File: src/rtl/uart_tx_ctrl_if.sv
// rtl/uart_tx_ctrl_if.sv - payload/parity handshake and serial line bundle for uart_tx_ctrl
// Parity_type travels with the bundle for the external parity calculator; the controller never reads it.
interface uart_tx_ctrl_if #(
    parameter int DATA_WIDTH = 8
);
    logic [DATA_WIDTH-1:0] P_Data;
    logic                  Data_Valid;
    logic                  Parity_EN;
    logic                  Parity_type;
    logic                  Parity_bit;
    logic                  Par_Valid;
    logic                  TX_OUT;
    logic                  Busy;

    modport master (
        output P_Data,
        output Data_Valid,
        output Parity_EN,
        output Parity_type,
        output Parity_bit,
        input  Par_Valid,
        input  TX_OUT,
        input  Busy
    );

    modport slave (
        input  P_Data,
        input  Data_Valid,
        input  Parity_EN,
        input  Parity_bit,
        output Par_Valid,
        output TX_OUT,
        output Busy
    );
endinterface

File: src/rtl/uart_tx_ctrl.sv
// rtl/uart_tx_ctrl.sv - UART frame serializer: start, LSB-first data, optional parity, stop bits
// One bit per clock; TX_OUT and Busy are registered, Par_Valid strobes the external parity calculator.
module uart_tx_ctrl #(
    parameter int DATA_WIDTH = 8,
    parameter int STOP_BITS  = 1
) (
    input  logic           clk,
    input  logic           rst_n,
    uart_tx_ctrl_if.slave  tx_if
);

    localparam int CNT_W = (DATA_WIDTH > 1) ? $clog2(DATA_WIDTH) : 1;
    localparam logic [CNT_W-1:0] LAST_BIT  = CNT_W'(DATA_WIDTH - 1);
    localparam logic [CNT_W-1:0] LAST_STOP = CNT_W'(STOP_BITS - 1);

    typedef enum logic [2:0] {
        IDLE   = 3'd0,
        START  = 3'd1,
        DATA   = 3'd2,
        PARITY = 3'd3,
        STOP   = 3'd4
    } state_e;

    state_e                state_q;
    logic [CNT_W-1:0]      cnt_q;
    logic [DATA_WIDTH-1:0] data_q;
    logic                  par_en_q;
    logic                  tx_q;
    logic                  busy_q;

    // The calculator captures parity of the same P_Data on the accept edge.
    assign tx_if.Par_Valid = rst_n && (state_q == IDLE) && tx_if.Data_Valid && tx_if.Parity_EN;
    assign tx_if.TX_OUT    = tx_q;
    assign tx_if.Busy      = busy_q;

    always_ff @(posedge clk or negedge rst_n) begin
        if (!rst_n) begin
            state_q  <= IDLE;
            cnt_q    <= '0;
            data_q   <= '0;
            par_en_q <= 1'b0;
            tx_q     <= 1'b1;
            busy_q   <= 1'b0;
        end else begin
            case (state_q)
                IDLE: begin
                    tx_q   <= 1'b1;
                    busy_q <= 1'b0;
                    if (tx_if.Data_Valid) begin
                        data_q   <= tx_if.P_Data;
                        par_en_q <= tx_if.Parity_EN;
                        state_q  <= START;
                        tx_q     <= 1'b0;
                        busy_q   <= 1'b1;
                    end
                end
                START: begin
                    // The payload register shifts out LSB first; bit 0 is always at data_q[0].
                    state_q <= DATA;
                    cnt_q   <= '0;
                    tx_q    <= data_q[0];
                    data_q  <= data_q >> 1;
                end
                DATA: begin
                    if (cnt_q == LAST_BIT) begin
                        cnt_q <= '0;
                        if (par_en_q) begin
                            state_q <= PARITY;
                            tx_q    <= tx_if.Parity_bit;
                        end else begin
                            state_q <= STOP;
                            tx_q    <= 1'b1;
                        end
                    end else begin
                        cnt_q  <= cnt_q + CNT_W'(1);
                        tx_q   <= data_q[0];
                        data_q <= data_q >> 1;
                    end
                end
                PARITY: begin
                    state_q <= STOP;
                    cnt_q   <= '0;
                    tx_q    <= 1'b1;
                end
                STOP: begin
                    tx_q <= 1'b1;
                    if (cnt_q == LAST_STOP) begin
                        state_q <= IDLE;
                        cnt_q   <= '0;
                        busy_q  <= 1'b0;
                    end else begin
                        cnt_q <= cnt_q + CNT_W'(1);
                    end
                end
                default: begin
                    state_q <= IDLE;
                    cnt_q   <= '0;
                    tx_q    <= 1'b1;
                    busy_q  <= 1'b0;
                end
            endcase
        end
    end

endmodule

File: src/flat_wrapper.sv
// flat-port wrapper written by rule: the top's interface ports become plain ports
module uart_tx_ctrl_flat 
#(
    parameter int DATA_WIDTH = 8,
    parameter int STOP_BITS  = 1
)
  (clk, rst_n, tx_if_P_Data, tx_if_Data_Valid, tx_if_Parity_EN, tx_if_Parity_bit, tx_if_Par_Valid, tx_if_TX_OUT, tx_if_Busy);
  uart_tx_ctrl_if #(.DATA_WIDTH(DATA_WIDTH)) tx_if_i ();
  input  logic clk;
  input  logic rst_n;
  input wire logic [$bits(tx_if_i.P_Data)-1:0] tx_if_P_Data;
  input wire logic [$bits(tx_if_i.Data_Valid)-1:0] tx_if_Data_Valid;
  input wire logic [$bits(tx_if_i.Parity_EN)-1:0] tx_if_Parity_EN;
  input wire logic [$bits(tx_if_i.Parity_bit)-1:0] tx_if_Parity_bit;
  output wire logic [$bits(tx_if_i.Par_Valid)-1:0] tx_if_Par_Valid;
  output wire logic [$bits(tx_if_i.TX_OUT)-1:0] tx_if_TX_OUT;
  output wire logic [$bits(tx_if_i.Busy)-1:0] tx_if_Busy;
  assign tx_if_i.P_Data = tx_if_P_Data;
  assign tx_if_i.Data_Valid = tx_if_Data_Valid;
  assign tx_if_i.Parity_EN = tx_if_Parity_EN;
  assign tx_if_i.Parity_bit = tx_if_Parity_bit;
  assign tx_if_Par_Valid = tx_if_i.Par_Valid;
  assign tx_if_TX_OUT = tx_if_i.TX_OUT;
  assign tx_if_Busy = tx_if_i.Busy;
  uart_tx_ctrl #(.DATA_WIDTH(DATA_WIDTH), .STOP_BITS(STOP_BITS)) u_core (.clk(clk), .rst_n(rst_n), .tx_if(tx_if_i));
endmodule
File: config.mk
export PLATFORM = asap7
export DESIGN_NAME = uart_tx_ctrl_flat
export DESIGN_NICKNAME = d
export VERILOG_FILES = /design/src/rtl/uart_tx_ctrl_if.sv /design/src/rtl/uart_tx_ctrl.sv /design/src/flat_wrapper.sv
export SDC_FILE = /design/constraint.sdc
export NUM_CORES = 1
export LEC_CHECK = 0
export BUFFER_PORTS_ARGS = -buffer_cell BUFx2_ASAP7_75t_R
export CORE_MARGIN = 0.75
export CORE_UTILIZATION = 40
export CORNER = BC
export CTS_BUF_LIST = BUFx4_ASAP7_75t_R BUFx8_ASAP7_75t_R BUFx16f_ASAP7_75t_R
export DETAILED_ROUTE_END_ITERATION = 8
export GPL_TIMING_DRIVEN = 0
export PLACE_DENSITY = 0.73
export SETUP_SLACK_MARGIN = 20.0
export SYNTH_ARGS = -nofsm -noshare
export SYNTH_HDL_FRONTEND = slang
export SYNTH_SLANG_ARGS = --single-unit
File: constraint.sdc
# times in ps, capacitances in fF
create_clock -name clk -period 190 [get_ports clk]
set_clock_uncertainty 5 [all_clocks]
set_input_delay 9.5 -clock clk [delete_from_list [all_inputs] [get_ports clk]]
set_output_delay 9.5 -clock clk [all_outputs]
set_load 3 [all_outputs]
# --- Word-level counts from Yosys, hierarchy flattened ---
# Cells that the tools add are included.
totals:
  ff_bits: 17
  output_inout_bits: 3
op_classes:
  addsub: 1
  eq_ne: 9
  mux: 18
  bitwise_logic: 1
  reduce_logical: 11
op_table:
  columns: ["op", "n"]
  rows:
  - ["$pmux W8 S3", 1]
  - ["$mux W3", 6]
  - ["$mux W8", 2]
  - ["$pmux W3 S5", 1]
  - ["$pmux W3 S3", 1]
  - ["$eq A3 B2 Y1 const B", 2]
  - ["$eq A3 B3 Y1 const B", 2]
  - ["$logic_not A3 Y1", 2]
  - ["$pmux W1 S3", 2]
  - ["$reduce_and A3 Y1", 2]
  - ["$mux W1", 5]
  - ["$ne A2 B1 Y1 const B", 2]
  - ["$ne A2 B2 Y1 const B", 2]
  - ["$reduce_and A2 Y1", 2]
  - ["$add A3 B1 Y3 const B", 1]
  - ["$eq A3 B1 Y1 const B", 1]
  - ["$logic_and A1 B1 Y1", 3]
  - ["$reduce_bool A3 Y1", 1]
  - ["$reduce_or A3 Y1", 1]
  - ["$not A1 Y1", 1]

# --- Longest topological paths before layout ---
# Gate-level depths: netlist of run 1.
logic_depth:
  word_depth: 4
  depth_mapped: 6

# --- Worst setup path after synthesis of run 1 ---
# No wires, ideal clock.
synth_timing:
  path_kind: "register -> register"
  from: "register u_core.state_q[2]"
  to: "register u_core.data_q[0]"
  setup_ps: 15.0
  arrival_time_ps: 147.5
  required_ps: 170.0
  path_slack_ps: 22.5
  path_stages_with_launch: 6
  period_less_slack_ps: 167.5
  path_cell_list: "DFFASRHQNx1 BUFx6f BUFx4f AO21x1 OA211x2 AOI21x1"
synth_via:
  elab_chain_len: 3
synth_lines:
  columns: ["element", "line", "text"]
  rows:
  - ["from (decl)", "uart_tx_ctrl.sv:24", "state_e state_q;"]
  - ["from (signal assigned)", "uart_tx_ctrl.sv:38", "state_q <= IDLE;"]
  - ["from (signal assigned)", "uart_tx_ctrl.sv:52", "state_q <= START;"]
  - ["from (signal assigned)", "uart_tx_ctrl.sv:59", "state_q <= DATA;"]
  - ["$eq A3 B2 Y1, or another cell as far along", "uart_tx_ctrl.sv:45", "case (state_q)"]
  - ["$ne A2 B2 Y1 (no source line) or $reduce_bool A3 Y1 (tied branches)", null, null]
  - ["$reduce_and A3 Y1 (no source line)", null, null]
  - ["to (signal assigned)", "uart_tx_ctrl.sv:50", "data_q <= tx_if.P_Data;"]
  - ["to (signal assigned)", "uart_tx_ctrl.sv:62", "data_q <= data_q >> 1;"]
  - ["to (signal assigned)", "uart_tx_ctrl.sv:77", "data_q <= data_q >> 1;"]
  - ["to (decl)", "uart_tx_ctrl.sv:26", "logic [DATA_WIDTH-1:0] data_q;"]
# Parallel ways exist; a longest one is shown, timed or not.
# A chain may end at the register's enable or synchronous reset.

# --- Final worst setup path of run 1 ---
layout_timing:
  from: "register u_core.state_q[1]"
  to: "output tx_if_Par_Valid"
layout_via:
  elab_chain_len: 4
layout_lines:
  columns: ["element", "line", "text"]
  rows:
  - ["$logic_not A3 Y1", "uart_tx_ctrl.sv:32", "assign tx_if.Par_Valid = rst_n && (state_q == IDLE) && tx_if.Data_Valid && tx_if.Parity_EN;"]
  - ["$logic_and A1 B1 Y1 (3 in series)", "uart_tx_ctrl.sv:32", null]
  - ["to (decl)", "flat_wrapper.sv:15", "output wire logic [$bits(tx_if_i.Par_Valid)-1:0] tx_if_Par_Valid;"]
# No other way between the ends.

==> impl_metrics.toml, run 1 <==
[sta]
min_period_over_period_pct = 99.7
setup_viol = 0
timing.final.hold_violations = 0
fin_tns_setup_ps = 0
rsz0062_at_grt = "yes"
tightest_slew_ps = 56.1
fin_crit_ps = 189
maxSlewHeadroom_pct = 82.5
holdWs_ps = 0.737
worst_slack_ps = 0.632
maxSlewViolCount = 0
max_freq_mhz = 5280

[hold_path]
hp-start = "tx_if_P_Data[2]"
holdPathStages = 5
holdCritPathClass = "in2reg"
hold_end = "u_core.data_q[2]"

[clocking]
cts_sinks = 17
clk_pin_slew_worst_paths_ps = 16
htreeDepth = 1
clk_latency_ps = 38
cts_buffers = 3
cts_tree = "built"
cts_root_buffer = "BUFx4"
cts.path.max_buffers = 2

[global_routing]
grt_pass1_wl_um = 479
grt-ovfl-total = 0
grtUsageTotal_pct = 6.39
grt_pass1_vias = 1161
grt_max_degree = 18

[setup_path]
endpoint_kind = "output port"
crit_required_ps = 176
rrSetupSlack_ps = 11
r2r_cells = 6
critical_path_arrival_ps = 175
rr_endpoint = "u_core.data_q[5]"
worstSetupStartpointType = "flop"
crit_type = "reg2out"
cp_max_fo = 8
r2r-start = "u_core.state_q[1]"

[power]
netSwitchingPower_w = 0.000403
power.density_mw_per_mm2 = 48600
peakVddDrop_v = 0.0107
p_sw_share_pct = 39.8
leakage_nw = 10.5
p_comb_share_pct = 62.4
p_clk_share_pct = 8.4
seqPwrFrac_pct = 29.1
p_int_w = 0.000610

[yosys]
synthCells = 104
synth_commonest_cells = "DFFASRHQNx1 (17), INVx1 (14), AO21x1 (13), OA211x2 (12), AOI21x1 (8)"
yosysTopAreaCellShare_pct = 41.8
synth_cell_types = 28
synth.largest_area_cell = "DFFASRHQNx1"
syn-cell-area_um2 = 15.4
ys_warn_count = 1
synth_most_common_cell = "DFFASRHQNx1"
synthFlopType = "DFFASRHQNx1"
synth_seq_cells = 17
synth_area_leaders = "DFFASRHQNx1 (42%), OA211x2 (9.1%), AO21x1 (7.4%)"
ys_async_sr_fraction_pct = 100
syn_area_per_cell_um2 = 0.148
ys_seq_area_share_pct = 41.8

[route]
first_pass_iters = 2
dr_wl_m3_um = 147
drt_wl_total_um = 283
vias = 1158
ant_nets = 0
wl_m4_um = 17
drc = 0
dr.first_iter.drc_count = 23
detail_route.wirelength.m2_um = 109
viasPerCell = 5.68
wire_per_inst_um = 1.39

[outcome]
outcome = "finished, final reports clean"

[cells_and_area]
areaGrowthSynthToFinish_pct = 35.3
antennaDiodeCount = 0
final_cell_area_um2 = 20.9
finalNetCount = 174
layout-drive-gt1-share_pct = 44.4

[placed_design]
place.port_buffers = 15
gp_congestion = 0.482
place_hpwl_um = 195
placed_cell_area_um2 = 18.5
place_ws_ps = 10.0

[job]
drv_cap = 0

[die]
dieArea_um2 = 59.4
die_y_um = 7.71
die_w_um = 7.71
core-area_um2 = 36.6
rows = 22
pin_count = 16
initial_utilization_pct = 42.2
==> placed cells by master (no fill, tap or decap) <==
cell         instances
NOR2x1               5
BUFx6f               4
AND3x1               3
OA221x2              1
NAND2x2              2
NOR3x1               2
OR3x1                3
BUFx12f              2
AOI21x1              8
OAI21x1              2
AND4x2               2
OR2x4                1
TIEHIx1             17
XNOR2x2              1
BUFx2               30
XOR2x2               2
INVx1               14
OA31x2               1
NAND2x1              2
BUFx3                6
INVx2                1
NAND3x2              1
AO21x1              13
DFFASRHQNx1         17
OA211x2             12
BUFx4                3
OR3x2                1
NAND3x1              1
AO32x1               1
AND4x1               1
OR2x2                1
==> metal layers <==
metal	GRT usage (%)	vias up	share of wire (%)
M7	0	-	0
M6	0	0	0
M5	2.18	0	2.8
M4	1.35	15	6.0
M3	13.5	50	52
M2	13.9	636	39
M1	-	457	-
==> logic make-up (layout without fill, tap and decap cells) <==
family / Yosys count / after routing / synth area share (%)
simple gates: 25 / 25 / 18.1
compound gates: 38 / 38 / 27.7
xor+xnor: 3 / 3 / 3.12
flops: 17 / 17 / 41.8
other cells: 1 / 17 / 0.284
buf+inv: 20 / 60 / 9.07
==> how the worst max path moves through the flow <==
| stage | end | from | cells after the start | slack (ps) |
|---|---|---|---|---|
| finish | tx_if_Par_Valid | u_core.state_q[1] | 5 | 0.6 |
| global route | tx_if_Par_Valid | u_core.state_q[1] | 5 | -3 |
| CTS | tx_if_Par_Valid | u_core.state_q[2] | 5 | 0.5 |
| detailed placement | tx_if_Par_Valid | u_core.state_q[2] | 5 | 10 |
| global placement | tx_if_Par_Valid | u_core.state_q[2] | 5 | 11 |
| floorplan | u_core.data_q[0] | u_core.state_q[2] | 5 | 22 |
==> sequential cells by signal (all words and copies together) (netlist names) <==
signal and flops:
u_core.cnt_q 3, u_core.data_q 8, u_core.par_en_q 1, u_core.state_q 3, u_core.tx_if.Busy 1, u_core.tx_if.TX_OUT 1
==> critical path: stages, from the launching register on <==
cell and delay [ps]:
DFFASRHQNx1 43, BUFx6f 15, BUFx12f 13, AND4x2 29
AND3x1 19, BUFx3 15
==> area by class of cell <==
type / instances / area, um2
buffer: 6 / 1.05
clock buffer: 3 / 0.306
clock inverter: 1 / 0.0583
fill: 189 / 15.7
inverter: 14 / 0.612
multi-input combinational: 66 / 7.60
sequential: 17 / 6.44
tap: 44 / 1.28
tie: 17 / 0.744
timing repair buffer: 36 / 2.77
==> what timing repair did <==
action                     4_1_cts  5_1_grt
setup endpoints to repair        8       10
setup buffers                    4        1
pin swaps                       11        7
gates resized for setup          5        2
hold endpoints to repair        27        0
hold buffers                    16        0
==> per-stage QoR <==
stage / total power (W) / instances / util, %
after floorplan: 0.000807 / 120 / -
after global placement: 0.000862 / 179 / 50.6
after detailed placement: 0.000868 / 179 / 50.6
after CTS: 0.000993 / 203 / 56.3
after global routing: 0.00105 / 204 / 57.1
final: 0.00101 / 204 / 57.1
==> power groups by stage <==
stage | Combinational, W | Clock [W] | Sequential, W
floorplan | 0.000511 | 0 | 0.000295
global placement | 0.000561 | 0 | 0.000301
detailed placement | 0.000565 | 0 | 0.000303
CTS | 0.000611 | 0.0000868 | 0.000296
global route | 0.000662 | 0.0000914 | 0.000299
finish | 0.000632 | 0.0000854 | 0.000295
(Power assumes the default switching activity.)
==> run 2, diff against run 1 <==
--- a/config.mk
+++ b/config.mk
@@ -8,11 +8,11 @@
 export BUFFER_PORTS_ARGS = -buffer_cell BUFx2_ASAP7_75t_R
 export CORE_MARGIN = 0.75
-export CORE_UTILIZATION = 40
+export CORE_UTILIZATION = 30
 export CORNER = BC
 export CTS_BUF_LIST = BUFx4_ASAP7_75t_R BUFx8_ASAP7_75t_R BUFx16f_ASAP7_75t_R
 export DETAILED_ROUTE_END_ITERATION = 8
 export GPL_TIMING_DRIVEN = 0
-export PLACE_DENSITY = 0.73
-export SETUP_SLACK_MARGIN = 20.0
+export PLACE_DENSITY = 0.61
+export SETUP_SLACK_MARGIN = 15.0
 export SYNTH_ARGS = -nofsm -noshare
 export SYNTH_HDL_FRONTEND = slang
==> constraint.sdc (replaced) <==
# times in ps, capacitances in fF
create_clock -name clk -period 190 [get_ports clk]
set_clock_uncertainty 5 [all_clocks]
set_input_delay 28.5 -clock clk [delete_from_list [all_inputs] [get_ports clk]]
set_output_delay 28.5 -clock clk [all_outputs]
set_load 3 [all_outputs]
==> impl_metrics.toml, run 2 (synthesis gave the netlist of run 1 again) <==
[placed_design]
place_hpwl_um = 208
placed_cell_area_um2 = 18.9
gp_congestion = 0.513
place.port_buffers = 15
dp.cells = 187

[cells_and_area]
largest_register_ffs = 8
most-common-layout-cells = "BUFx2 (17), DFFASRHQNx1 (17), TIEHIx1 (17)"
regMostFlops = "u_core.data_q"
layout-drive-gt1-share_pct = 40.1
finalNetCount = 161
final_core_util_pct = 40.5
final_cell_area_um2 = 20.3
areaGrowthSynthToFinish_pct = 31.4
reg_top3 = "u_core.data_q (8), u_core.cnt_q (3), u_core.state_q (3)"
stdcell_count = 199
antennaDiodeCount = 0

[setup_path]
max_stage_delay_ps = 43
cp_slowest_cell = "DFFASRHQNx1"
cp_max_fo = 10
rrSetupSlack_ps = 3
path_cells = "BUFx6f, BUFx12f, AND4x2, AND3x4, BUFx6f"
crit_type = "reg2out"
endpoint_kind = "output port"
crit_required_ps = 157
cpMostUsedCell = "BUFx6f"
rr_endpoint = "u_core.data_q[0]"
critical_path_arrival_ps = 171
r2r_cells = 6
r2r-start = "u_core.state_q[1]"
worstSetupStartpointType = "flop"

[sta]
fin_crit_ps = 205
maxSlewViolCount = 0
tightest_slew_ps = 66.2
holdWs_ps = 2.26
maxSlewHeadroom_pct = 79.3
timing.final.hold_violations = 0
max_freq_mhz = 4880
fin_tns_setup_ps = -14.9
rsz0062_at_grt = "yes"
setup_viol = 1
min_period_over_period_pct = 108
worst_slack_ps = -14.9

[clocking]
cts_sinks = 17
cts_root_buffer = "BUFx4"
cts_tree = "built"
cts_buffers = 3
htreeDepth = 1
clk_latency_ps = 38
cts.path.max_buffers = 2
clk_pin_slew_worst_paths_ps = 15

[route]
vias = 1102
dr.first_iter.drc_count = 9
drc = 0
ant_nets = 0
viasPerCell = 5.54
drt_wl_total_um = 285
first_pass_iters = 4
wire_per_inst_um = 1.43

[die]
initial_utilization_pct = 30.8
dieArea_um2 = 75.2
core-area_um2 = 50.0
die_w_um = 8.67
die_y_um = 8.67
rows = 26
pin_count = 16

[global_routing]
busiest_layer = "M3"
grt_pass1_vias = 1134
use_m3_pct = 10.8
use_m2_pct = 10.7
grt_max_degree = 19
use_m4_pct = 2.16
grtUsageTotal_pct = 5.11
grt-ovfl-total = 0
grt_pass1_wl_um = 498

[outcome]
outcome = "complete, but fails checks"
violations = "negative setup slack"

[power]
power.density_mw_per_mm2 = 49500
p_comb_share_pct = 62.1
leakage_nw = 10.0
p_int_w = 0.000601
netSwitchingPower_w = 0.000402
peakVddDrop_v = 0.0106
p_clk_share_pct = 8.5
p_sw_share_pct = 40.1
seqPwrFrac_pct = 29.4

[hold_path]
holdCritPathClass = "in2async"

[job]
drv_cap = 0
## run 2: how the worst max path moves through the flow
stage,slack (ps),cells past startpoint,end,from
global route,-19,5,tx_if_Par_Valid,u_core.state_q[2]
finish,-15,5,tx_if_Par_Valid,u_core.state_q[1]
detailed placement,-8,5,tx_if_Par_Valid,u_core.state_q[2]
global placement,-8,5,tx_if_Par_Valid,u_core.state_q[2]
CTS,-15,5,tx_if_Par_Valid,u_core.state_q[1]
floorplan,12,4,tx_if_Par_Valid,u_core.state_q[2]
## run 2: per-layer routing
metal	wire length (um)	vias to the layer above
M1	-	430
M2	113	612
M3	147	52
M4	20	8
M5	4	0
M6	0	0
M7	0	-
## run 2: cell type report
type	instances	area, um2
multi-input cells	66	7.71
inverters	14	0.612
fillers	258	29.8
repair buffers	23	1.82
flip-flops and latches	17	6.44
plain buffers	6	1.05
well taps	52	1.52
clock inverters	1	0.0583
tie cells	17	0.744
clock buffers	3	0.306
## run 2: power groups by stage
stage               logic (W)  registers [W]  clock network, W
global placement     0.000568       0.000301                 0
finish               0.000624       0.000295         0.0000852
floorplan            0.000514       0.000295                 0
global route         0.000655       0.000299         0.0000908
detailed placement   0.000574       0.000303                 0
CTS                  0.000622       0.000295         0.0000860
## run 2: timing repair
action / in CTS / in global routing
setup endpoints to repair: 1 / 10
hold buffers: 3 / 0
setup buffers: 5 / 0
gates resized for setup: 5 / 1
gates cloned: 0 / 0
pin swaps: 3 / 1
endpoints found under the hold margin: 18 / 0
## run 2: critical path: cells and delay by family, from the launching register on
kind / cells / cell delay [ps]
AND/OR/NAND/NOR: 2 / 47
buffers and inverters: 3 / 40
flip-flops: 1 / 43
## run 2: metrics by stage
step	power, W	setup slack [ps]
final	0.00100	-14.9
after CTS	0.00100	-14.8
after detailed placement	0.000877	-8.37
after global routing	0.00105	-19.1
after global placement	0.000869	-8.09
after floorplan	0.000810	12.2
